[config.mk]
export PLATFORM = ihp-sg13g2
export DESIGN_NAME = tiff_stream_reader
export DESIGN_NICKNAME = d
export VERILOG_FILES = /design/src/rtl/tiff_stream_reader.sv
export SDC_FILE = /design/constraint.sdc
export NUM_CORES = 2
export LEC_CHECK = 0
export ABC_AREA = 1
export BUFFER_PORTS_ARGS = -buffer_cell sg13g2_buf_2
export CAP_MARGIN = 20
export CORE_ASPECT_RATIO = 0.6
export CORE_MARGIN = 20
export CORE_UTILIZATION = 60
export CTS_CLUSTER_DIAMETER = 150
export DETAILED_ROUTE_END_ITERATION = 10
export PLACE_DENSITY = 0.89
export SKIP_CTS_REPAIR_TIMING = 1
export SYNTH_ARGS = -nofsm -noshare
export SYNTH_HDL_FRONTEND = slang
export SYNTH_SLANG_ARGS = --single-unit
[constraint.sdc]
create_clock -name pclk -period 7.75 [get_ports pclk]
set_clock_uncertainty 0.1 [all_clocks]
set_input_delay 1.55 -clock pclk [delete_from_list [all_inputs] [get_ports pclk]]
set_output_delay 1.55 -clock pclk [all_outputs]
set_load 0.01 [all_outputs]
[src/rtl/tiff_stream_reader.sv]
// tiff_stream_reader: parses an uncompressed big-endian RGB TIFF byte stream,
// recovers image size and strip location, then streams 24-bit raster pixels.
module tiff_stream_reader #(
  parameter int OFF_W   = 24,
  parameter int DIM_W   = 16,
  parameter int MAX_ENT = 16
) (
  input  logic             pclk,
  input  logic             rst_n,
  input  logic             start,
  input  logic [7:0]       byte_in,
  input  logic             byte_valid,
  output logic             byte_ready,
  output logic [7:0]       r,
  output logic [7:0]       g,
  output logic [7:0]       b,
  output logic             pix_valid,
  input  logic             pix_ready,
  output logic             frame_start,
  output logic             frame_done,
  output logic [DIM_W-1:0] xdim,
  output logic [DIM_W-1:0] ydim,
  output logic             hdr_error
);
  localparam int PCW = 2 * DIM_W;      // pixel counter width
  localparam int BCW = OFF_W + DIM_W;  // width of the byte-count consistency check

  typedef enum logic [2:0] {
    S_IDLE, S_HDR, S_IFD_CNT, S_IFD_ENT, S_SKIP, S_PIXEL, S_ERR
  } state_t;

  state_t           state_q, state_d;
  logic [OFF_W-1:0] off_q, off_d;
  logic [3:0]       bcnt_q, bcnt_d;
  logic [23:0]      sh_q, sh_d;
  logic [31:0]      ptr_q, ptr_d;
  logic [15:0]      nent_q, nent_d, ent_q, ent_d;
  logic [15:0]      tag_q, tag_d, typ_q, typ_d;
  logic [31:0]      lx_q, lx_d, ly_q, ly_d, lcomp_q, lcomp_d;
  logic [31:0]      lstrip_q, lstrip_d, lspp_q, lspp_d, lbc_q, lbc_d;
  logic [DIM_W-1:0] xd_q, xd_d, yd_q, yd_d;
  logic [1:0]       pidx_q, pidx_d;
  logic [7:0]       rb_q, rb_d, gb_q, gb_d;
  logic [7:0]       r_q, r_d, g_q, g_d, b_q, b_d;
  logic             pv_q, pv_d, fs_q, fs_d, err_q, err_d;
  logic [PCW-1:0]   ld_q, ld_d, tk_q, tk_d;

  logic             accept, take, go_err, hdr_ok, last_byte;
  logic [31:0]      off_nx, word, val;
  logic [15:0]      half;
  logic [7:0]       magic;
  logic [PCW-1:0]   total;
  logic [BCW-1:0]   need_bc;

  assign total     = PCW'(xd_q) * PCW'(yd_q);
  assign off_nx    = 32'(off_q) + 32'd1;     // offset after the byte now being accepted
  assign word      = {sh_q, byte_in};
  assign half      = {sh_q[7:0], byte_in};
  assign accept    = byte_valid && byte_ready;
  assign take      = pv_q && pix_ready && (state_q == S_PIXEL) && !start;
  assign frame_done = take && (tk_q == total - PCW'(1));
  assign last_byte = (state_q == S_PIXEL) && (pidx_q == 2'd2) && (ld_q == total - PCW'(1));

  assign r           = r_q;
  assign g           = g_q;
  assign b           = b_q;
  assign pix_valid   = pv_q;
  assign frame_start = fs_q;
  assign xdim        = xd_q;
  assign ydim        = yd_q;
  assign hdr_error   = err_q;

  // Byte acceptance: parse states always take bytes; pixel state is throttled by the output slot.
  always_comb begin
    byte_ready = 1'b0;
    case (state_q)
      S_HDR, S_IFD_CNT, S_IFD_ENT, S_SKIP: byte_ready = !start;
      S_PIXEL: byte_ready = !start && (ld_q != total) && (!pv_q || pix_ready);
      default: byte_ready = 1'b0;
    endcase
  end

  // Expected "MM\0*" magic byte for header offsets 0..3.
  always_comb begin
    case (off_q[1:0])
      2'd2:    magic = 8'h00;
      2'd3:    magic = 8'h2A;
      default: magic = 8'h4D;
    endcase
  end

  // Next-state and datapath: header/IFD parsing, strip skip, pixel assembly.
  always_comb begin
    state_d = state_q;   off_d = off_q;     bcnt_d = bcnt_q;   sh_d = sh_q;
    ptr_d = ptr_q;       nent_d = nent_q;   ent_d = ent_q;     tag_d = tag_q;
    typ_d = typ_q;       lx_d = lx_q;       ly_d = ly_q;       lcomp_d = lcomp_q;
    lstrip_d = lstrip_q; lspp_d = lspp_q;   lbc_d = lbc_q;     xd_d = xd_q;
    yd_d = yd_q;         pidx_d = pidx_q;   rb_d = rb_q;       gb_d = gb_q;
    r_d = r_q;           g_d = g_q;         b_d = b_q;         pv_d = pv_q;
    err_d = err_q;       ld_d = ld_q;       tk_d = tk_q;
    fs_d = 1'b0;
    go_err = 1'b0;
    hdr_ok = 1'b0;
    val = 32'd0;
    need_bc = '0;
    if (start) begin
      state_d = S_HDR;  off_d = '0;     bcnt_d = '0;    ptr_d = '0;
      lx_d = '0;        ly_d = '0;      lcomp_d = '0;   lstrip_d = '0;
      lspp_d = '0;      lbc_d = '0;     xd_d = '0;      yd_d = '0;
      pv_d = 1'b0;      err_d = 1'b0;   pidx_d = '0;    ld_d = '0;
      tk_d = '0;
    end else begin
      if (take) begin
        pv_d = 1'b0;
        tk_d = tk_q + PCW'(1);
      end
      if (accept) begin
        off_d = off_q + OFF_W'(1);
        sh_d  = {sh_q[15:0], byte_in};
      end
      case (state_q)
        S_HDR: if (accept) begin
          if (off_q < OFF_W'(4)) begin
            if (byte_in != magic) go_err = 1'b1;
          end else if (off_q == OFF_W'(7)) begin
            ptr_d = word;
            if (word < 32'd8) go_err = 1'b1;
            else if (word == 32'd8) state_d = S_IFD_CNT;
          end else if (off_q > OFF_W'(7) && off_nx == ptr_q) begin
            state_d = S_IFD_CNT;
          end
        end
        S_IFD_CNT: if (accept) begin
          bcnt_d = bcnt_q + 4'd1;
          if (bcnt_q == 4'd1) begin
            bcnt_d = 4'd0;
            if (half == 16'd0 || 32'(half) > 32'(MAX_ENT)) go_err = 1'b1;
            else begin
              nent_d  = half;
              ent_d   = 16'd0;
              state_d = S_IFD_ENT;
            end
          end
        end
        S_IFD_ENT: if (accept) begin
          bcnt_d = bcnt_q + 4'd1;
          if (bcnt_q == 4'd1) tag_d = half;
          if (bcnt_q == 4'd3) typ_d = half;
          if (bcnt_q == 4'd11) begin
            bcnt_d = 4'd0;
            ent_d  = ent_q + 16'd1;
            // SHORT values sit in the first two bytes of the value field.
            val = (typ_q == 16'd3) ? {16'd0, word[31:16]} : word;
            if (typ_q == 16'd3 || typ_q == 16'd4) begin
              case (tag_q)
                16'h0100: lx_d     = val;
                16'h0101: ly_d     = val;
                16'h0103: lcomp_d  = val;
                16'h0111: lstrip_d = val;
                16'h0115: lspp_d   = val;
                16'h0117: lbc_d    = val;
                default:  ;
              endcase
            end
            if (ent_q == nent_q - 16'd1) begin
              need_bc = BCW'(lx_d[DIM_W-1:0]) * BCW'(ly_d[DIM_W-1:0]) * BCW'(3);
              hdr_ok = (lx_d != 32'd0) && (ly_d != 32'd0) &&
                       ((lx_d >> DIM_W) == 32'd0) && ((ly_d >> DIM_W) == 32'd0) &&
                       (lcomp_d == 32'd1) && (lspp_d == 32'd3) &&
                       (BCW'(lbc_d) == need_bc) && (lstrip_d >= off_nx);
              if (!hdr_ok) go_err = 1'b1;
              else begin
                xd_d    = lx_d[DIM_W-1:0];
                yd_d    = ly_d[DIM_W-1:0];
                pidx_d  = 2'd0;
                ld_d    = '0;
                tk_d    = '0;
                state_d = (lstrip_d == off_nx) ? S_PIXEL : S_SKIP;
              end
            end
          end
        end
        S_SKIP: if (accept && off_nx == lstrip_q) state_d = S_PIXEL;
        S_PIXEL: begin
          if (accept) begin
            pidx_d = pidx_q + 2'd1;
            case (pidx_q)
              2'd0: rb_d = byte_in;
              2'd1: gb_d = byte_in;
              default: begin
                pidx_d = 2'd0;
                r_d    = rb_q;
                g_d    = gb_q;
                b_d    = byte_in;
                pv_d   = 1'b1;
                fs_d   = (ld_q == '0);
                ld_d   = ld_q + PCW'(1);
              end
            endcase
          end
          if (frame_done) state_d = S_IDLE;
        end
        default: ;
      endcase
      // The offset counter may only hit its top value on the very last strip byte.
      if (accept && (&off_q) && !last_byte) go_err = 1'b1;
      if (go_err) begin
        state_d = S_ERR;
        err_d   = 1'b1;
        pv_d    = 1'b0;
      end
    end
  end

  // State and datapath registers.
  always_ff @(posedge pclk or negedge rst_n) begin
    if (!rst_n) begin
      state_q <= S_IDLE; off_q <= '0;   bcnt_q <= '0;   sh_q <= '0;
      ptr_q <= '0;       nent_q <= '0;  ent_q <= '0;    tag_q <= '0;
      typ_q <= '0;       lx_q <= '0;    ly_q <= '0;     lcomp_q <= '0;
      lstrip_q <= '0;    lspp_q <= '0;  lbc_q <= '0;    xd_q <= '0;
      yd_q <= '0;        pidx_q <= '0;  rb_q <= '0;     gb_q <= '0;
      r_q <= '0;         g_q <= '0;     b_q <= '0;      pv_q <= 1'b0;
      fs_q <= 1'b0;      err_q <= 1'b0; ld_q <= '0;     tk_q <= '0;
    end else begin
      state_q <= state_d;   off_q <= off_d;   bcnt_q <= bcnt_d;   sh_q <= sh_d;
      ptr_q <= ptr_d;       nent_q <= nent_d; ent_q <= ent_d;     tag_q <= tag_d;
      typ_q <= typ_d;       lx_q <= lx_d;     ly_q <= ly_d;       lcomp_q <= lcomp_d;
      lstrip_q <= lstrip_d; lspp_q <= lspp_d; lbc_q <= lbc_d;     xd_q <= xd_d;
      yd_q <= yd_d;         pidx_q <= pidx_d; rb_q <= rb_d;       gb_q <= gb_d;
      r_q <= r_d;           g_q <= g_d;       b_q <= b_d;         pv_q <= pv_d;
      fs_q <= fs_d;         err_q <= err_d;   ld_q <= ld_d;       tk_q <= tk_d;
    end
  end
endmodule

[ihp-sg13g2_excerpts/config.mk]
# Excerpt of ihp-sg13g2/config.mk
# The design's config.mk overrides what is set with ?=.
export DONT_USE_CELLS += \
sg13g2_lgcp_1 \
sg13g2_sighold \
sg13g2_slgcp_1 \
sg13g2_dfrbp_2
export IO_PLACER_V ?= Metal2
export IO_PLACER_H ?= Metal3
export CORE_MARGIN ?= 17.5
export PLACE_DENSITY ?= 0.65
export MIN_ROUTING_LAYER    ?= Metal2
export MAX_ROUTING_LAYER    ?= Metal5
[ihp-sg13g2_excerpts/tech.lef]
# Excerpt of ihp-sg13g2/lef/sg13g2_tech.lef
LAYER Metal1
  TYPE ROUTING ;
  DIRECTION HORIZONTAL ;
  PITCH 0.42 ;
  WIDTH 0.16 ;
END Metal1
LAYER Metal2
  TYPE ROUTING ;
  DIRECTION VERTICAL ;
  PITCH 0.48 ;
  WIDTH 0.20 ;
END Metal2
LAYER Metal3
  TYPE ROUTING ;
  DIRECTION HORIZONTAL ;
  PITCH 0.42 ;
  WIDTH 0.20 ;
END Metal3
LAYER Metal4
  TYPE ROUTING ;
  DIRECTION VERTICAL ;
  PITCH 0.48 ;
  WIDTH 0.20 ;
END Metal4
LAYER Metal5
  TYPE ROUTING ;
  DIRECTION HORIZONTAL ;
  PITCH 0.42 ;
  WIDTH 0.20 ;
END Metal5
# Excerpt of ihp-sg13g2/lef/sg13g2_stdcell.lef
SITE CoreSite
  CLASS CORE ;
  SIZE 0.48 BY 3.78 ;
END CoreSite
[ihp-sg13g2_excerpts/setRC.tcl]
# Excerpt of ihp-sg13g2/setRC.tcl
# Resistance in kohm and capacitance in pF, per um of wire. Final timing uses extracted values instead.
set_layer_rc -layer Metal2 -resistance 2.53519E-03 -capacitance 1.69121E-04
set_layer_rc -layer Metal3 -resistance 1.54329E-03 -capacitance 1.82832E-04
set_layer_rc -layer Metal4 -resistance 6.31424E-04 -capacitance 1.66454E-04
set_layer_rc -layer Metal5 -resistance 6.84051E-04 -capacitance 8.57431E-05
set_wire_rc -signal -resistance 2.07259E-03 -capacitance 1.73072E-04
set_wire_rc -clock -resistance 2.48603E-03 -capacitance 1.44812E-04
[ihp-sg13g2_excerpts/cells.lib]
/* Excerpt of the cell library that the flow read, with its values unchanged. It holds, for a
   selection of cell families, the type with the most instances after synthesis. It also covers part
   of the worst setup path after layout. Some of that path's arcs have their delay table, in full.
   Other cells, attributes and tables are omitted. */
/* ihp-sg13g2/lib/sg13g2_stdcell_typ_1p20V_25C.lib */
library (sg13g2_stdcell_typ_1p20V_25C) {
  delay_model : table_lookup;
  capacitive_load_unit (1,pf);
  leakage_power_unit : "1pW";
  time_unit : "1ns";
  voltage_unit : "1V";
  nom_temperature : 25;
  nom_voltage : 1.2;
  operating_conditions (sg13g2_stdcell_typ_1p20V_25C) {
    process : 1;
    temperature : 25;
    voltage : 1.2;
  }
  lu_table_template (TIMING_DELAY_7x7ds1) {
    variable_1 : input_net_transition;
    variable_2 : total_output_net_capacitance;
  }
  cell (sg13g2_buf_2) {
    area : 9.072;
    pin (X) {
      direction : "output";
      function : "A";
      timing () {
        related_pin : "A";
        timing_sense : positive_unate;
        timing_type : combinational;
        cell_rise (TIMING_DELAY_7x7ds1) {
          index_1 ("0.0186, 0.0966, 0.174, 0.3294, 0.6408, 1.263, 2.5074");
          index_2 ("0.001, 0.0468, 0.078, 0.1296, 0.216, 0.36, 0.6");
          values ( \
            "0.0560683, 0.126202, 0.169967, 0.241918, 0.362315, 0.562233, 0.895548", \
            "0.0935084, 0.164723, 0.20844, 0.280341, 0.400506, 0.601202, 0.934418", \
            "0.117733, 0.190429, 0.234213, 0.306203, 0.42641, 0.626761, 0.960431", \
            "0.152792, 0.229717, 0.272788, 0.344359, 0.46425, 0.664215, 0.997503", \
            "0.200937, 0.287749, 0.330368, 0.401223, 0.520785, 0.719891, 1.05289", \
            "0.26609, 0.368462, 0.411913, 0.48229, 0.601108, 0.800279, 1.13212", \
            "0.354724, 0.48041, 0.528316, 0.600564, 0.719995, 0.917843, 1.24889" \
          );
        }
      }
    }
    pin (A) {
      direction : "input";
      capacitance : 0.00261926;
    }
  }
  cell (sg13g2_inv_1) {
    area : 5.4432;
    cell_leakage_power : 63.0032;
    pin (Y) {
      direction : "output";
      function : "!(A)";
    }
    pin (A) {
      direction : "input";
      capacitance : 0.00286745;
    }
  }
  cell (sg13g2_inv_4) {
    area : 10.8864;
    pin (Y) {
      direction : "output";
      function : "!(A)";
      timing () {
        related_pin : "A";
        timing_sense : negative_unate;
        timing_type : combinational;
        cell_rise (TIMING_DELAY_7x7ds1) {
          index_1 ("0.0186, 0.0966, 0.174, 0.3294, 0.6408, 1.263, 2.5074");
          index_2 ("0.001, 0.0936, 0.156, 0.2592, 0.432, 0.72, 1.2");
          values ( \
            "0.01671, 0.0844096, 0.127816, 0.19952, 0.319393, 0.519524, 0.852236", \
            "0.031066, 0.126824, 0.17191, 0.243966, 0.363921, 0.563875, 0.897199", \
            "0.0379709, 0.16034, 0.210845, 0.285806, 0.406411, 0.6062, 0.939507", \
            "0.0459545, 0.212193, 0.275806, 0.363018, 0.491678, 0.694287, 1.02737", \
            "0.0547583, 0.287164, 0.373185, 0.487323, 0.642389, 0.864387, 1.20605", \
            "0.0626853, 0.384039, 0.507319, 0.662527, 0.868879, 1.14411, 1.53181", \
            "0.0663318, 0.503964, 0.678712, 0.903827, 1.19042, 1.56368, 2.05668" \
          );
        }
      }
    }
    pin (A) {
      direction : "input";
      capacitance : 0.0112211;
    }
  }
  cell (sg13g2_nand2_1) {
    area : 7.2576;
    cell_leakage_power : 81.2456;
    pin (Y) {
      direction : "output";
      function : "!(A*B)";
    }
    pin (A) {
      direction : "input";
      capacitance : 0.00288593;
    }
    pin (B) {
      direction : "input";
      capacitance : 0.00297812;
    }
  }
  cell (sg13g2_nor2_1) {
    area : 7.2576;
    cell_leakage_power : 82.9235;
    pin (Y) {
      direction : "output";
      function : "!(A+B)";
    }
    pin (A) {
      direction : "input";
      capacitance : 0.00304068;
    }
    pin (B) {
      direction : "input";
      capacitance : 0.00291906;
    }
  }
  cell (sg13g2_o21ai_1) {
    area : 9.072;
    cell_leakage_power : 126.64;
    pin (Y) {
      direction : "output";
      function : "!((A1+A2)*B1)";
    }
    pin (A1) {
      direction : "input";
      capacitance : 0.00337155;
    }
    pin (A2) {
      direction : "input";
      capacitance : 0.0033406;
    }
    pin (B1) {
      direction : "input";
      capacitance : 0.00320963;
    }
  }
  cell (sg13g2_xnor2_1) {
    area : 14.5152;
    cell_leakage_power : 194.767;
    pin (Y) {
      direction : "output";
      function : "!(A^B)";
    }
    pin (A) {
      direction : "input";
      capacitance : 0.00562179;
    }
    pin (B) {
      direction : "input";
      capacitance : 0.00508831;
    }
  }
}
# [Word-level counts from Yosys, hierarchy flattened]
# Index checks and enable logic that the tools add are counted.
[totals] mem_count=0 mem_bits_rw=0 output_inout_bits=61 inputBits=13 register_bits=484 latch_bits=0 rom_bits=0 wordCells=334
[op_classes] addsub=9 order_cmp=5 n_reduce_logical=63 n_eq_ne=60 n_mul=3 bitwise_logic=3 n_shift=0 n_div=0 muxes=163
[op_table] operator="two-way mux 32 bit" count=80
[op_table] operator="two-way mux 16 bit" count=17
[op_table] operator="== test 16 x 9 -> 1 bit (second input constant)" count=6
[op_table] operator="logical NOT 32 bit" count=3
[op_table] operator="adder 32 x 1 -> 32 bit (second input constant)" count=2
[op_table] operator="== test 25 x 32 -> 1 bit" count=2
[op_table] operator="== test 32 bit" count=2
[op_table] operator="multiplier 16 x 16 -> 32 bit" count=2
[op_table] operator="case mux 32 bit (2 select lines)" count=1
[op_table] operator="nonzero test 32 bit" count=2
[op_table] operator="two-way mux 3 bit" count=17
[op_table] operator="two-way mux 24 bit" count=2
[op_table] operator="inequality test 4 bit (second input constant)" count=10
[op_table] operator="== test 32 x 34 -> 1 bit" count=1
[op_table] operator="multiplier 32 x 2 -> 34 bit (second input constant)" count=1
[op_table] operator="== test 32 x 1 -> 1 bit (second input constant)" count=1
[op_table] operator="== test 32 x 2 -> 1 bit (second input constant)" count=1
[op_table] operator="== test 32 x 25 -> 1 bit" count=1
[op_table] operator="== test 32 x 4 -> 1 bit (second input constant)" count=1
[op_table] operator="greater-or-equal comparator 32 x 25 -> 1 bit" count=1
[op_table] operator="< comparator 32 x 4 -> 1 bit (second input constant)" count=1
[op_table] operator="inequality test 32 bit" count=1
[op_table] operator="case mux 16 bit (2 select lines)" count=1
[op_table] operator="subtractor 32 x 1 -> 32 bit (second input constant)" count=1
[op_table] operator="54 further kinds" count=149

# [Longest topological paths before layout]
[depth] ltp_word=26 mapped_depth=77

# [Worst setup path after synthesis]
# Ideal clock, no wire load.
[synth_timing] path_kind="register to output" from="register xd_q[3], in the netlist xdim[3]" to="output port frame_done" slack_ns=1.235 n_path_buf=3 required_ns=6.100 arrival_time_ns=4.865 stages_incl_launch_ff=54 cell_sequence="dfrbpq_1 > buf_16 > nand2_2 > xor2_1 > xor2_1 > xor2_1 > xor2_1 > nand2b_1 > buf_2 > nand3_1 > buf_2 > nand3_1 > nor2b_2 > xnor2_1 > xor2_1 > xor2_1 > or2_1 > nand2_1 > [... 18 more ...] > nand2b_2 > nor2_2 > nand2_2 > nor2_2 > nand2_2 > nor2_2 > inv_4 > nor2_2 > nand2_2 > nor2_2 > nand2_2 > inv_4 > nand2_2 > nand2b_1 > nand2_2 > nand2b_1 > nand3_1 > nor3_1"
[synth_via] elab_chain_cells=4
[synth_rtl] element="start, declared" line="41" rtl="logic [DIM_W-1:0] xd_q, xd_d, yd_q, yd_d;"
[synth_rtl] element="start signal, assigned" line="221" rtl="lstrip_q <= '0; lspp_q <= '0; lbc_q <= '0; xd_q <= '0;"
[synth_rtl] element="start signal, assigned" line="229" rtl="lstrip_q <= lstrip_d; lspp_q <= lspp_d; lbc_q <= lbc_d; xd_q <= xd_d;"
[synth_rtl] element="multiplier 16 x 16 -> 32 bit" line="55" rtl="assign total = PCW'(xd_q) * PCW'(yd_q);"
[synth_rtl] element="subtractor 32 x 1 -> 32 bit" line="61" rtl="assign frame_done = take && (tk_q == total - PCW'(1));"
[synth_rtl] element="== test 32 bit" line="61"
[synth_rtl] element="logical AND 1 bit" line="61"
[synth_rtl] element="end, declared" line="20" rtl="output logic frame_done,"
# No other way between the ends.

# [Final worst setup path]
[layout_timing] from="register yd_q[5], in the netlist ydim[5]" to="output port frame_done"
[layout_via] elab_chain_cells=4
[layout_rtl] element="start, declared" line="41"
[layout_rtl] element="start signal, assigned" line="230" rtl="yd_q <= yd_d; pidx_q <= pidx_d; rb_q <= rb_d; gb_q <= gb_d;"
[layout_rtl] element="multiplier 16 x 16 -> 32 bit" line="55"
[layout_rtl] element="subtractor 32 x 1 -> 32 bit" line="61"
[layout_rtl] element="== test 32 bit" line="61"
[layout_rtl] element="logical AND 1 bit" line="61"
# No other way between the ends.

# [Use of the excerpt's cells after synthesis]
[synth_cell_usage] cell_type="nand2_1" count=1253 total_area_um2=9093.8
[synth_cell_usage] cell_type="inv_1" count=913 total_area_um2=4969.6
[synth_cell_usage] cell_type="nor2_1" count=824 total_area_um2=5980.3
[synth_cell_usage] cell_type="xnor2_1" count=585 total_area_um2=8491.4
[synth_cell_usage] cell_type="o21ai_1" count=536 total_area_um2=4862.6
[synth_cell_usage] cell_type="buf_2" count=90 total_area_um2=816.5
[synth_cell_usage] cell_type="inv_4" count=18 total_area_um2=196.0
[synth_cell_usage] cell_type="other types (34)" count=3310 total_area_um2=56220.2
[synth_cell_usage] cell_type="all cells" count=7529 total_area_um2=90630.3

# [Cell delays on the worst setup path of the routed design]
# Extracted parasitics: loads include the wires, and delays are computed at the effective capacitance, not at the whole load.
[layout_launch] path_kind="register to output" launch_clock_arrival_ns=0.3193
[layout_path_arcs] cell_type="dfrbpq_2" arc="CLK to Q" edges="rise to rise" wire_delay_in_ns=0.0000 input_slew_ns=0.0246 output_load_pF=0.0456 arc_delay_ns=0.2395 t_out_ns=0.5588
[layout_path_arcs] cell_type="buf_8" arc="A to X" edges="rise to rise" wire_delay_in_ns=0.0013 input_slew_ns=0.1021 output_load_pF=0.0201 arc_delay_ns=0.1030 t_out_ns=0.6631
[layout_path_arcs] cell_type="nand2_2" arc="A to Y" edges="rise to fall" wire_delay_in_ns=0.0001 input_slew_ns=0.0270 output_load_pF=0.0134 arc_delay_ns=0.0579 t_out_ns=0.7210
[layout_path_arcs] cell_type="xor2_1" arc="B to X" edges="fall to rise" wire_delay_in_ns=0.0002 input_slew_ns=0.0512 output_load_pF=0.0110 arc_delay_ns=0.1219 t_out_ns=0.8431
[layout_path_arcs] cell_type="xor2_1" arc="A to X" edges="rise to rise" wire_delay_in_ns=0.0001 input_slew_ns=0.1154 output_load_pF=0.0118 arc_delay_ns=0.1787 t_out_ns=1.0218
[layout_path_arcs] cell_type="xor2_1" arc="B to X" edges="rise to rise" wire_delay_in_ns=0.0001 input_slew_ns=0.1253 output_load_pF=0.0111 arc_delay_ns=0.1728 t_out_ns=1.1948
[layout_path_arcs] cell_type="xnor2_1" arc="B to Y" edges="rise to rise" wire_delay_in_ns=0.0001 input_slew_ns=0.1228 output_load_pF=0.0139 arc_delay_ns=0.1657 t_out_ns=1.3606
[layout_path_arcs] cell_type="xor2_1" arc="A to X" edges="rise to rise" wire_delay_in_ns=0.0001 input_slew_ns=0.1496 output_load_pF=0.0105 arc_delay_ns=0.1820 t_out_ns=1.5427
[layout_path_arcs] cell_type="xnor2_1" arc="A to Y" edges="rise to rise" wire_delay_in_ns=0.0001 input_slew_ns=0.1183 output_load_pF=0.0141 arc_delay_ns=0.1684 t_out_ns=1.7112
[layout_path_arcs] cell_type="xnor2_1" arc="A to Y" edges="rise to rise" wire_delay_in_ns=0.0002 input_slew_ns=0.1486 output_load_pF=0.0166 arc_delay_ns=0.1936 t_out_ns=1.9050
[layout_path_arcs] cell_type="xor2_1" arc="A to X" edges="rise to rise" wire_delay_in_ns=0.0002 input_slew_ns=0.1717 output_load_pF=0.0112 arc_delay_ns=0.1930 t_out_ns=2.0983
[layout_path_arcs] cell_type="xnor2_1" arc="A to Y" edges="rise to rise" wire_delay_in_ns=0.0001 input_slew_ns=0.1257 output_load_pF=0.0114 arc_delay_ns=0.1535 t_out_ns=2.2520
[layout_path_arcs] cell_type="[... 25 more ...]"
[layout_path_arcs] cell_type="inv_4" arc="A to Y" edges="rise to fall" wire_delay_in_ns=0.0002 input_slew_ns=0.1400 output_load_pF=0.0204 arc_delay_ns=0.0574 t_out_ns=4.8619
[layout_path_arcs] cell_type="nor2_2" arc="A to Y" edges="fall to rise" wire_delay_in_ns=0.0000 input_slew_ns=0.0397 output_load_pF=0.0179 arc_delay_ns=0.0975 t_out_ns=4.9595
[layout_path_arcs] cell_type="nand2_2" arc="A to Y" edges="rise to fall" wire_delay_in_ns=0.0002 input_slew_ns=0.0895 output_load_pF=0.0235 arc_delay_ns=0.1051 t_out_ns=5.0648
[layout_path_arcs] cell_type="nor2_2" arc="A to Y" edges="fall to rise" wire_delay_in_ns=0.0004 input_slew_ns=0.1091 output_load_pF=0.0171 arc_delay_ns=0.1194 t_out_ns=5.1846
[layout_path_arcs] cell_type="nand2_2" arc="A to Y" edges="rise to fall" wire_delay_in_ns=0.0001 input_slew_ns=0.0920 output_load_pF=0.0206 arc_delay_ns=0.0987 t_out_ns=5.2834
[layout_path_arcs] cell_type="inv_4" arc="A to Y" edges="fall to rise" wire_delay_in_ns=0.0002 input_slew_ns=0.0960 output_load_pF=0.0198 arc_delay_ns=0.0503 t_out_ns=5.3339
[layout_path_arcs] cell_type="nand3_1" arc="A to Y" edges="rise to fall" wire_delay_in_ns=0.0001 input_slew_ns=0.0394 output_load_pF=0.0197 arc_delay_ns=0.1671 t_out_ns=5.5010
[layout_path_arcs] cell_type="nand3_1" arc="B to Y" edges="fall to rise" wire_delay_in_ns=0.0002 input_slew_ns=0.2014 output_load_pF=0.0056 arc_delay_ns=0.0972 t_out_ns=5.5985
[layout_path_arcs] cell_type="nand3_1" arc="B to Y" edges="rise to fall" wire_delay_in_ns=0.0001 input_slew_ns=0.0719 output_load_pF=0.0086 arc_delay_ns=0.1189 t_out_ns=5.7174
[layout_path_arcs] cell_type="nor3_1" arc="C to Y" edges="fall to rise" wire_delay_in_ns=0.0002 input_slew_ns=0.0952 output_load_pF=0.0071 arc_delay_ns=0.1355 t_out_ns=5.8531
[layout_path_arcs] cell_type="buf_2" arc="A to X" edges="rise to rise" wire_delay_in_ns=0.0001 input_slew_ns=0.1343 output_load_pF=0.0362 arc_delay_ns=0.1596 t_out_ns=6.0128
[layout_path_arcs] cell_type="buf_8" arc="A to X" edges="rise to rise" wire_delay_in_ns=0.0020 input_slew_ns=0.0849 output_load_pF=0.0136 arc_delay_ns=0.0930 t_out_ns=6.1077
[layout_path_end] arrival_time_ns=6.1080 required_ns=6.1000 slack_ns=-0.0080

==> results.yml <==
cts:
  clock-sinks: 484
  cts_tree: "done"
  clk_latency_ns: 0.33
  h-tree-depth: 4
  clk_pin_slew_ns: 0.02
  clock_path_buffers: 3
  clockRootBuffer: "buf_16"
  cts_buffers: 78
power:
  p_per_area_mw_per_mm2: 74.3
  p_leak_nw: 3870
  vdd_drop_max_mv: 2.44
sta:
  drv_fanout: 1
  setup_tns_ns: -0.00802
  timing.final.ws_setup_ns: -0.00802
  rsz0062_at_grt: "true"
  post-route-min-period_ns: 7.76
  period_share: 1.00
  worst_pin_slew_ns: 0.680
  slew_viol_final: 0
  max_freq_mhz: 129
  relSlewSlack: 0.729
  finalSetupViolations: 1
  finalHoldViolCount: 0
  whs_ns: 0.187
worst_setup_path:
  crit_type: "reg2out"
  crit_arrival_ns: 6.11
  cp_max_fo: 6
  critPathCaptureType: "output port"
  worstPathRequired_ns: 6.10
  cpMostUsedCell: "nor2_2"
  crit_path_start_kind: "flip-flop"
  cpMaxStageDelayCell: "dfrbpq_2"
  max_stage_delay_ns: 0.24
status:
  status: "finished, violations left"
  violations: "fanout limit, setup timing"
grt:
  antenna_found_initial: 0
  metal3_usage: 0.267
  track_usage: 0.144
  grt_util_metal4: 0.00973
  grt_max_degree: 17
  overflow: 0
  grt_pass1_vias: 48500
  grt_pass1_wl_um: 326000
  use_metal2: 0.292
  top_usage_layer: "Metal2"
detailed_routing:
  routedLengthmetal2_um: 91200
  first_iter_violations: 3916
  wl_metal4_um: 19100
  drcViolationCount: 0
  viasPerCell: 6.45
  wl_per_cell_um: 27.8
  num_vias: 51600
  drt_pre_antenna_iters: 5
  routed_wl_um: 222000
  ant_nets: 0
  dr_wl_metal3_um: 108000
placed_design:
  place_congestion: 0.590
  port_buffers: 73
  dp_hpwl_um: 174000
yosys:
  ys_warn_count: 1
  synthCells: 7529
  ys_seq_area_frac: 0.262
  synth-seq-cells: 484
  synth_top_area_frac: 0.262
  syn_avg_cell_area_sq_um: 12.0
  yosysUniqueCellTypes: 41
  ys_top_cells_by_area: "dfrbpq_1 26%, nand2_1 10%, xnor2_1 9.4%"
  synth_area_sq_mm: 0.0906
  syn-num-nets: 7542
  yosys.area.top_type: "dfrbpq_1"
cells_and_area:
  final_core_util: 0.644
  area_growth_pct: 5.04
  layout_common_cells: "1240 x nand2_1, 912 x inv_1, 818 x nor2_1, 625 x buf_1, 585 x xnor2_1"
  final_common_cell: "nand2_1"
  antenna_cells: 0
  drive_gt1_frac: 0.0851
  final_net_count: 8018
floorplan:
  die_h_um: 341
  initial_core_util: 0.613
  die_w_um: 542
  num_io_pins: 74
  taps: 0
  core-area_sq_mm: 0.148
  dieArea_sq_mm: 0.185
  rows: 78
job:
  cap_violations: 0
hold_path:
  hp-class: "reg2reg"
synth_stat cells (all sizes together):
cell	n
a21o	85
a21oi	400
a221oi	6
a22oi	70
and2	88
and3	4
and4	3
buf	398
dfrbpq	484
dlygate4sd2	1
inv	958
mux2	16
nand2	1454
nand2b	171
nand3	405
nand3b	46
nand4	65
nor2	883
nor2b	190
nor3	113
nor4	64
o21ai	536
or2	16
xnor2	585
xor2	488
state kept, by name, indices dropped and copies added (netlist names), 4 cells and up:
signal and cells:
b 8, bcnt_q 4, ent_q 16, g 8
gb_q 8, lbc_q 32, lcomp_q 32, ld_q 32
lspp_q 32, lstrip_q 32, lx_q 32, ly_q 32
nent_q 16, off_q 24, ptr_q 32, r 8
rb_q 8, sh_q 24, tag_q 16, tk_q 32
typ_q 16, xdim 16, ydim 16
through the flow:
step	worst slack (ns)	power (mW)	cell area, sq um	cells
2_1_floorplan	1.23	4.35	90600	7529
3_3_place_gp	0.353	4.62	89200	7696
3_5_place_dp	-0.150	4.66	89200	7698
4_1_cts	-0.366	6.97	92900	7780
5_1_grt	-0.324	7.20	95200	8007
6_report	-0.00802	7.07	95200	8007
critical path, delay by kind of cell (launching register included):
| family | cells | cell delay [ns] |
|---|---|---|
| and+or+nand+nor | 26 | 2.76 |
| xor gates and xnor gates | 12 | 2.05 |
| buffers and inverters | 10 | 0.73 |
| DFF | 1 | 0.24 |
layer usage:
metal	share of wire	up-vias
Metal5	0.019	-
Metal4	0.086	234
Metal3	0.48	3195
Metal2	0.41	23300
Metal1	-	24900
path summary, 6_finish.rpt:
| kind | end | depth (start not counted) | slack (ns) | startpoint |
|---|---|---|---|---|
| max in group asynchronous | tag_q[1] | 8 | 4.27 | rst_n |
| max | frame_done | 48 | -0.008 | ydim[5] |
| min | b[0] | 2 | 0.19 | b[0] |
| min in group asynchronous | lstrip_q[14] | 1 | 1.41 | rst_n |
| max reg2reg | state_q[2] | 69 | 0.04 | ydim[5] |
| min reg2reg | b[0] | 2 | 0.19 | b[0] |
layout make-up:
class | count | area, sq um
clock buffer | 81 | 3670
clock inverter | 1 | 10.9
fill | 7313 | 52500
inverter | 958 | 5410
multi-input combinational | 5688 | 55700
sequential | 484 | 23700
timing repair buffer | 795 | 6640
cells by family (layout without fill, tap and decap cells):
kind of cell / count (synthesis) / after routing / synth area share
AO/OA/AOI/OAI: 1097 / 1097 / 0.117
buffers and inverters: 1357 / 1835 / 0.126
AND/OR/NAND/NOR: 3502 / 3502 / 0.321
multiplexers: 16 / 16 / 0.00320
XOR/XNOR: 1073 / 1073 / 0.172
flip-flops: 484 / 484 / 0.262
power by group:
| group | switching, mW | total (mW) | internal (mW) |
|---|---|---|---|
| registers | 0.0895 | 3.72 | 3.63 |
| clock network | 0.830 | 2.35 | 1.52 |
| logic | 0.729 | 1.00 | 0.274 |
Power figures use the tool's default switching activity.
